### config.mk
export PLATFORM = asap7
export DESIGN_NAME = multicycle_ctrl
export DESIGN_NICKNAME = d
export VERILOG_FILES = /design/src/rtl/mips_pkg.sv /design/src/rtl/multicycle_ctrl.sv
export SDC_FILE = /design/constraint.sdc
export NUM_CORES = 1
export LEC_CHECK = 0
export BUFFER_PORTS_ARGS = -buffer_cell BUFx2_ASAP7_75t_R
export CORE_MARGIN = 1.5
export CORE_UTILIZATION = 30
export CORNER = TC
export CTS_BUF_LIST = BUFx16f_ASAP7_75t_R
export DETAILED_ROUTE_END_ITERATION = 8
export HOLD_SLACK_MARGIN = 10.0
export PLACE_DENSITY = 0.53
export SETUP_SLACK_MARGIN = 50.0
export SLEW_MARGIN = 40
export SYNTH_ARGS = -nofsm -noshare
export SYNTH_HDL_FRONTEND = slang
export SYNTH_SLANG_ARGS = --single-unit
### constraint.sdc
# times in ps, capacitances in fF
create_clock -name clk -period 415 [get_ports clk]
set_clock_uncertainty 15 [all_clocks]
set_input_delay 83 -clock clk [delete_from_list [all_inputs] [get_ports clk]]
set_output_delay 83 -clock clk [all_outputs]
set_load 1 [all_outputs]
### src/rtl/mips_pkg.sv
// Shared definitions for the multicycle MIPS-subset controller: instruction
// field constants, datapath select encodings, the controller state set and dispatch.
package mips_pkg;

  // Opcodes (instr[31:26])
  localparam logic [5:0] RTYPE = 6'h00;
  localparam logic [5:0] J     = 6'h02;
  localparam logic [5:0] JAL   = 6'h03;
  localparam logic [5:0] BNE   = 6'h05;
  localparam logic [5:0] ADDI  = 6'h08;
  localparam logic [5:0] XORI  = 6'h0E;
  localparam logic [5:0] LW    = 6'h23;
  localparam logic [5:0] SW    = 6'h2B;

  // R-type funct codes (instr[5:0]); ADD is encoded as 0x00 in this subset
  localparam logic [5:0] R_ADD = 6'h00;
  localparam logic [5:0] R_JR  = 6'h08;
  localparam logic [5:0] R_SUB = 6'h22;
  localparam logic [5:0] R_SLT = 6'h2A;

  // ALU operations
  localparam logic [2:0] ALU_ADD = 3'd0;
  localparam logic [2:0] ALU_SUB = 3'd1;
  localparam logic [2:0] ALU_XOR = 3'd2;
  localparam logic [2:0] ALU_SLT = 3'd3;

  // PC source select
  localparam logic [1:0] PC_INC4 = 2'd0;
  localparam logic [1:0] PC_J    = 2'd1;
  localparam logic [1:0] PC_JR   = 2'd2;
  localparam logic [1:0] PC_BNE  = 2'd3;

  // Register write data select
  localparam logic [1:0] REG_DIN_ALU = 2'd0;
  localparam logic [1:0] REG_DIN_DM  = 2'd1;
  localparam logic [1:0] REG_DIN_JAL = 2'd2;

  // ALU B input select
  localparam logic [1:0] ALUB_RT     = 2'd0;
  localparam logic [1:0] ALUB_FOUR   = 2'd1;
  localparam logic [1:0] ALUB_IMM    = 2'd2;
  localparam logic [1:0] ALUB_IMMSH2 = 2'd3;

  // ALU A input select
  localparam logic ALUA_PC = 1'b0;
  localparam logic ALUA_RS = 1'b1;

  // Register write address select
  localparam logic [1:0] WADDR_RT = 2'd0;
  localparam logic [1:0] WADDR_RD = 2'd1;
  localparam logic [1:0] WADDR_RA = 2'd2;

  typedef enum logic [3:0] {
    S_IDLE    = 4'd0,
    S_FETCH   = 4'd1,
    S_DECODE  = 4'd2,
    S_MEMADDR = 4'd3,
    S_MEMRD   = 4'd4,
    S_MEMWB   = 4'd5,
    S_MEMWR   = 4'd6,
    S_EXECR   = 4'd7,
    S_WBR     = 4'd8,
    S_EXECI   = 4'd9,
    S_WBI     = 4'd10,
    S_BRANCH  = 4'd11,
    S_JUMP    = 4'd12,
    S_JUMPR   = 4'd13
  } state_t;

  // State following DECODE; S_FETCH marks an unsupported instruction.
  function automatic state_t dispatch(input logic [5:0] opc, input logic [5:0] fn);
    state_t nxt;
    nxt = S_FETCH;
    case (opc)
      LW, SW:     nxt = S_MEMADDR;
      ADDI, XORI: nxt = S_EXECI;
      J, JAL:     nxt = S_JUMP;
      BNE:        nxt = S_BRANCH;
      RTYPE: begin
        case (fn)
          R_ADD, R_SUB, R_SLT: nxt = S_EXECR;
          R_JR:                nxt = S_JUMPR;
          default:             nxt = S_FETCH;
        endcase
      end
      default:    nxt = S_FETCH;
    endcase
    return nxt;
  endfunction

endpackage

### src/rtl/multicycle_ctrl.sv
// Multicycle controller for the MIPS-subset datapath sharing one memory port.
// Outputs are decoded from the state register, gated by memReady/aluZero where needed.
module multicycle_ctrl
  import mips_pkg::*;
(
  input  logic        clk,
  input  logic        resetN,
  input  logic        run,
  input  logic [5:0]  opcode,
  input  logic [5:0]  funct,
  input  logic        aluZero,
  input  logic        memReady,
  output logic        memReq,
  output logic        memWe,
  output logic        iOrD,
  output logic        irWe,
  output logic        pcWe,
  output logic [1:0]  pcSrcCtrl,
  output logic        aluASrc,
  output logic [1:0]  aluBSrc,
  output logic [2:0]  op,
  output logic        regWe,
  output logic [1:0]  regWAddrSel,
  output logic [1:0]  regDInCtrl,
  output logic        illegal,
  output logic        instrDone,
  output logic [31:0] retired
);

  state_t state;

  always_ff @(posedge clk or negedge resetN) begin
    if (!resetN) begin
      state   <= S_IDLE;
      retired <= 32'd0;
    end else begin
      if (instrDone)
        retired <= retired + 32'd1;
      case (state)
        S_IDLE:    if (run) state <= S_FETCH;
        S_FETCH:   if (memReady) state <= S_DECODE;
        S_DECODE:  state <= dispatch(opcode, funct);
        S_MEMADDR: state <= (opcode == LW) ? S_MEMRD : S_MEMWR;
        S_MEMRD:   if (memReady) state <= S_MEMWB;
        S_MEMWR:   if (memReady) state <= S_FETCH;
        S_EXECR:   state <= S_WBR;
        S_EXECI:   state <= S_WBI;
        // Write-back, branch and jump states all finish the instruction.
        default:   state <= S_FETCH;
      endcase
    end
  end

  always_comb begin
    memReq      = 1'b0;
    memWe       = 1'b0;
    iOrD        = 1'b0;
    irWe        = 1'b0;
    pcWe        = 1'b0;
    pcSrcCtrl   = PC_INC4;
    aluASrc     = ALUA_PC;
    aluBSrc     = ALUB_RT;
    op          = ALU_ADD;
    regWe       = 1'b0;
    regWAddrSel = WADDR_RT;
    regDInCtrl  = REG_DIN_ALU;
    illegal     = 1'b0;
    instrDone   = 1'b0;
    case (state)
      S_FETCH: begin
        memReq  = 1'b1;
        aluBSrc = ALUB_FOUR;
        irWe    = memReady;
        pcWe    = memReady;
      end
      S_DECODE: begin
        // Branch target is computed speculatively into ALUOut here.
        aluBSrc = ALUB_IMMSH2;
        illegal = (dispatch(opcode, funct) == S_FETCH);
      end
      S_MEMADDR: begin
        aluASrc = ALUA_RS;
        aluBSrc = ALUB_IMM;
      end
      S_MEMRD: begin
        memReq = 1'b1;
        iOrD   = 1'b1;
      end
      S_MEMWB: begin
        regWe      = 1'b1;
        regDInCtrl = REG_DIN_DM;
        instrDone  = 1'b1;
      end
      S_MEMWR: begin
        memReq    = 1'b1;
        memWe     = 1'b1;
        iOrD      = 1'b1;
        instrDone = memReady;
      end
      S_EXECR: begin
        aluASrc = ALUA_RS;
        case (funct)
          R_SUB:   op = ALU_SUB;
          R_SLT:   op = ALU_SLT;
          default: op = ALU_ADD;
        endcase
      end
      S_WBR: begin
        regWe       = 1'b1;
        regWAddrSel = WADDR_RD;
        instrDone   = 1'b1;
      end
      S_EXECI: begin
        aluASrc = ALUA_RS;
        aluBSrc = ALUB_IMM;
        op      = (opcode == XORI) ? ALU_XOR : ALU_ADD;
      end
      S_WBI: begin
        regWe     = 1'b1;
        instrDone = 1'b1;
      end
      S_BRANCH: begin
        aluASrc   = ALUA_RS;
        op        = ALU_SUB;
        pcSrcCtrl = PC_BNE;
        pcWe      = ~aluZero;
        instrDone = 1'b1;
      end
      S_JUMP: begin
        pcSrcCtrl = PC_J;
        pcWe      = 1'b1;
        instrDone = 1'b1;
        // JAL links the already-incremented PC into r31.
        if (opcode == JAL) begin
          regWe       = 1'b1;
          regWAddrSel = WADDR_RA;
          regDInCtrl  = REG_DIN_JAL;
        end
      end
      S_JUMPR: begin
        pcSrcCtrl = PC_JR;
        pcWe      = 1'b1;
        instrDone = 1'b1;
      end
      default: ;
    endcase
  end

endmodule
* Yosys cells after proc, flatten, opt, wreduce, memory -nomap -nowiden
Cells that the tools add are included.
** Cells by class
- Add/subtract/negate cells :: 1
- Multiply operators :: 0
- Divide/modulo/power cells :: 0
- Order comparisons :: 0
- Equal/unequal tests :: 28
- Shift operators :: 0
- Mux-type cells :: 27
- Bitwise logic cells :: 1
- Reduce and logical (&&, ||, !) cells :: 15
** Operator list (count)
- $add 32x1->32 const B :: 1
- $pmux 4 s8 :: 1
- $eq 4x4->1 const B :: 6
- $eq 6x6->1 const B :: 4
- $mux 4 :: 5
- $pmux 4 s5 :: 1
- $eq 6x4->1 const B :: 3
- $pmux 2 s3 :: 3
- $eq 4x3->1 const B :: 4
- $eq 6x2->1 const B :: 2
- $logic_not 6->1 :: 2
- $pmux 2 s2 :: 3
- $reduce_or 2->1 :: 6
- $reduce_or 3->1 :: 3
- $eq 4x1->1 const B :: 2
- $eq 4x2->1 const B :: 2
- $ne 2x2->1 const B :: 4
- $pmux 4 s2 :: 1
- $mux 1 :: 7
- $eq 6x3->1 const B :: 1
- $mux 2 :: 3
- $reduce_or 6->1 :: 1
- $logic_not 4->1 :: 1
- $pmux 1 s2 :: 2
- 4 further kinds :: 4
** Word-level totals
- Bits in registers :: 36
- Bits in latches :: 0
- Bits in writable memories :: 0
- Bits in read-only memories :: 0
- Bits of input ports :: 17
- Memories :: 0

* Depth between registers and ports, before layout
- Depth after elaboration :: 7
- Gate-level depth with buffers :: 8
- Mapped depth without buffers :: 6

* Worst setup path after synthesis
No wires, ideal clock.
- Path kind :: register to register
- Start point :: register state[2]
- End point :: register retired[21]
- Library setup time :: 25.2 ps
- Arrival :: 316.2 ps
- Data required time :: 374.8 ps
- Slack :: 58.6 ps
- Cell stages (with the launch flop) :: 8
- Clock period less this slack :: 356.4 ps
- Cells stage by stage :: DFFASRHQNx1 INVx2 AND3x1 AOI221x1 OR4x1 BUFx6f OR4x1 XNOR2x1
** On the way
- Cells in the longest elaborated chain, start to end :: 3
** Ends and longest elaborated chain
- from (decl) :: RTL line multicycle_ctrl.sv:30 : state_t state;
- from (signal assigned) :: RTL line multicycle_ctrl.sv:42 : S_DECODE: state <= dispatch(opcode, funct);
- from (signal assigned) :: RTL line multicycle_ctrl.sv:43 : S_MEMADDR: state <= (opcode == LW) ? S_MEMRD : S_MEMWR;
- $eq 4x4->1 or $eq 4x3->1 (tied branches) :: RTL line multicycle_ctrl.sv:69 : case (state)
- $reduce_or 6->1 (no source line)
- $pmux 1 s2 (*) :: RTL line multicycle_ctrl.sv:69
- to (signal assigned) :: RTL line multicycle_ctrl.sv:38 : retired <= retired + 32'd1;
- to (decl) :: RTL line multicycle_ctrl.sv:27 : output logic [31:0] retired
Mark *: on every way between the ends. The rest lies on a longest branch, timed or not.
A chain may end at the register's enable or synchronous reset.

* Worst setup path in the final report
- Start point :: register state[2]
- End point :: output pcSrcCtrl[1]
** On the way
- Cells in the longest elaborated chain, start to end :: 2
** Ends and longest elaborated chain
- $eq 4x4->1 :: RTL line multicycle_ctrl.sv:69
- $pmux 2 s3 (*) :: RTL line multicycle_ctrl.sv:69
- to (decl) :: RTL line multicycle_ctrl.sv:18 : output logic [1:0] pcSrcCtrl,
Marked as above.

==> flow_summary_export.csv <==
group,metric,value,unit
synthesis,netlist_instances,255,
sta,setup_tns,0,ps
detailed_routing,antenna_left,0,
hold_path,hp-class,"input pin to asynchronous set/reset pin",
placement,portBuffers,67,
sta,tightestPinTransition,167,ps
layout,multi_input_area,18.1,um2
placement,place_ws,33.8,ps
detailed_routing,dr.first_iter.drc_count,32,
critical_path,cp.required,317,ps
critical_path,crit_type,"flop to output pin",
detailed_routing,vias,2741,
run_status,outcome,"completed",
layout,fill_cells,592,
floorplanning,die-width,13.7,um
placement,dpl_cell_area,42.6,um2
layout,fin_cells,458,
pwr,net-switching-power,173,uW
detailed_routing,routed_via_density,5.98,
pwr,switching_share,35.8,%
pwr,powerDensity,10300,nW/um2
critical_path,cp_num_buf_inv,4,
layout,seq_area,13.6,um2
sta,fin_crit_sh,86.7,%
floorplanning,ios,69,
global_route,grt_pass1_vias,2501,
global_route,grt_pass1_wl,1.27,mm
cts,clkLatencyLatePin,40,ps
critical_path,cp-start-kind,"flop",
pwr,power.leakage,0.0403,uW
cts,cts.reportedPaths.clkPinSlew,10,ps
placement,dp_hpwl,606,um
layout,area_growth,36.4,%
global_route,overflow,0,
synthesis,avgSynthCellArea,0.135,um2
cts,clock_sinks,36,
layout,final_cell_mix,"BUFx2 (63), INVx1 (44), DFFASRHQNx1 (36), TIEHIx1 (36), BUFx3 (26)",
layout,nNetsFinal,397,
global_route,grt_usage,5.06,%
layout,mostFrequentLayoutCell,"BUFx2",
pwr,p_clk_share,26.2,%
critical_path,path_max_fanout,7,
cts,tritoncts,"built",
floorplanning,start_util,30.5,%
detailed_routing,drc_errors,0,
cts,cts_buffers,5,
cts,cts_buffer_depth,2,
pwr,p_seq_share,21.7,%
synthesis,yosys.cell_types.count,34,
placement,place_inst,430,
synthesis,seq_area_frac_synth,39.7,%
critical_path,slowest_stage,"DFFASRHQNx1",
detailed_routing,drtPass1Iterations,4,
pwr,combPwrFrac,52.1,%
synthesis,yosys_register_bits,36,
synthesis,syn-cell-area,34.4,um2
layout,diodes,0,
synthesis,synth-main-ff-cell,"DFFASRHQNx1",
floorplanning,num_rows,39,
placement,gp_congestion,0.508,
sta,clock.fmax,2780,MHz
floorplanning,fp.dieH,13.7,um
layout,drive_above_1_share,43.4,%
layout,final_area,46.9,um2
critical_path,slowest_delay,79,ps
flow_run,max-cap-violations,0,
critical_path,path_cells,"BUFx6f > BUFx3 > XNOR2x2 > OR3x1 > INVx1 > BUFx2",
pwr,ir_worst_vdd,4.50,mV
sta,setup_viol_count_final,0,
sta,min_period,360,ps
floorplanning,dieArea,188,um2
sta,drv_slew,0,
pwr,intPower,309,uW
detailed_routing,finalWirelength,805,um
critical_path,arrival,262,ps
sta,max_slew_margin,47.8,%
synthesis,ys_warn_count,1,
cts,cts-root-buf,"BUFx16f",
cts,ctsHtreeMaxLevel,2,
floorplanning,core_area,113,um2
critical_path,crit_family,"flip-flops",
synthesis,async_flop_share,100,%
sta,setup_ws,55.0,ps
global_route,grt_max_degree,37,
sta,finalHoldViolations,0,
critical_path,end_kind,"output pin",
sta,rsz0062_at_grt,"yes",
detailed_routing,wl_per_cell,1.76,um
==> kinds of logic after synthesis <==
group	synth area share, %
xor gates and xnor gates	14.2
and+or+nand+nor	25.8
AOI/OAI and AO/OA	11.1
DFF	39.7
buffers and inverters	8.90
other	0.254
==> worst paths after layout <==
check | from | to | slack, ps | cells past startpoint
setup / recovery | state[2] | pcSrcCtrl[1] | 55 | 6
hold / removal | resetN | retired[21] | 57 | 1
setup reg to reg | retired[9] | retired[22] | 58 | 6
hold reg to reg | retired[27] | retired[27] | 57 | 2
max in group asynchronous | resetN | retired[10] | 291 | 1
min in group clk | retired[27] | retired[27] | 57 | 2
==> worst reg2reg max path, stage delays in order, from the launching register on <==
cell	delay, ps
DFFASRHQNx1	64
OR2x2	38
OR4x1	45
OR3x1	36
OR4x2	59
OR5x1	53
XNOR2x2	30
==> power by group through the flow <==
stage               Sequential, uW  Combinational, uW  Clock (uW)
finish                         105                251         126
detailed placement             110                207           0
CTS                            105                232         128
global route                   106                264         131
floorplan                      105                155           0
global placement               109                208           0
==> sequential cells by signal, summed over array words and instances (netlist names) <==
signal and cells:
retired 32, state 4
==> cell usage after synthesis (2+ instances only) <==
cell	number	area share, %
AO21x1	10	2.5
XNOR2x2	24	11
OR2x2	7	1.8
AND4x1	3	0.89
INVx2	3	0.51
AOI21x1	2	0.68
AND2x2	15	3.8
AO32x1	2	0.68
BUFx6f	2	0.85
AND3x1	10	2.5
OR4x1	19	5.6
INVx1	46	5.8
BUFx2	8	1.7
NAND2x1	2	0.51
OAI22x1	2	0.85
OAI21x1	4	1.4
OA21x2	8	2.4
OR3x1	23	5.8
OR5x1	4	1.4
AND5x1	3	1.0
NOR2x1	6	1.5
XNOR2x1	5	2.5
DFFASRHQNx1	36	40
==> layout make-up <==
type / count / share of cell area (%)
inverters: 49 / 4.72
well taps: 78 / 4.85
clock inverters: 2 / 0.249
repair buffers: 92 / 15.6
tie cells: 37 / 3.45
multi-input cells: 159 / 38.6
clock buffers: 5 / 3.42
flip-flops and latches: 36 / 29.1
==> repair_timing <==
item | CTS | global route
gates resized for setup | 8 | 6
pin swaps | 5 | 5
setup buffers | 10 | 10
setup endpoints to repair | 20 | 8
hold buffers | 0 | 0
gates cloned | 0 | 1
==> metrics by stage <==
step                total power [uW]  hold slack (ps)  util (%)
global placement                 318             56.4      37.9
floorplan                        260             46.8         -
global route                     501             59.3      41.7
CTS                              464             57.7      40.6
detailed placement               317             57.2      37.9
finish                           482             57.0      41.7
==> layer usage <==
layer / global-route usage [%] / wire [um] / part of all wire, % / vias to the layer above
M7: 0 / 0 / 0 / -
M6: 0 / 0 / 0 / 0
M1: - / - / - / 1059
M2: 11.3 / 334 / 41 / 1511
M3: 9.27 / 369 / 46 / 144
M4: 2.51 / 75 / 9.3 / 27
M5: 1.80 / 26 / 3.2 / 0
Note: power is estimated with default switching activity, not from simulation.
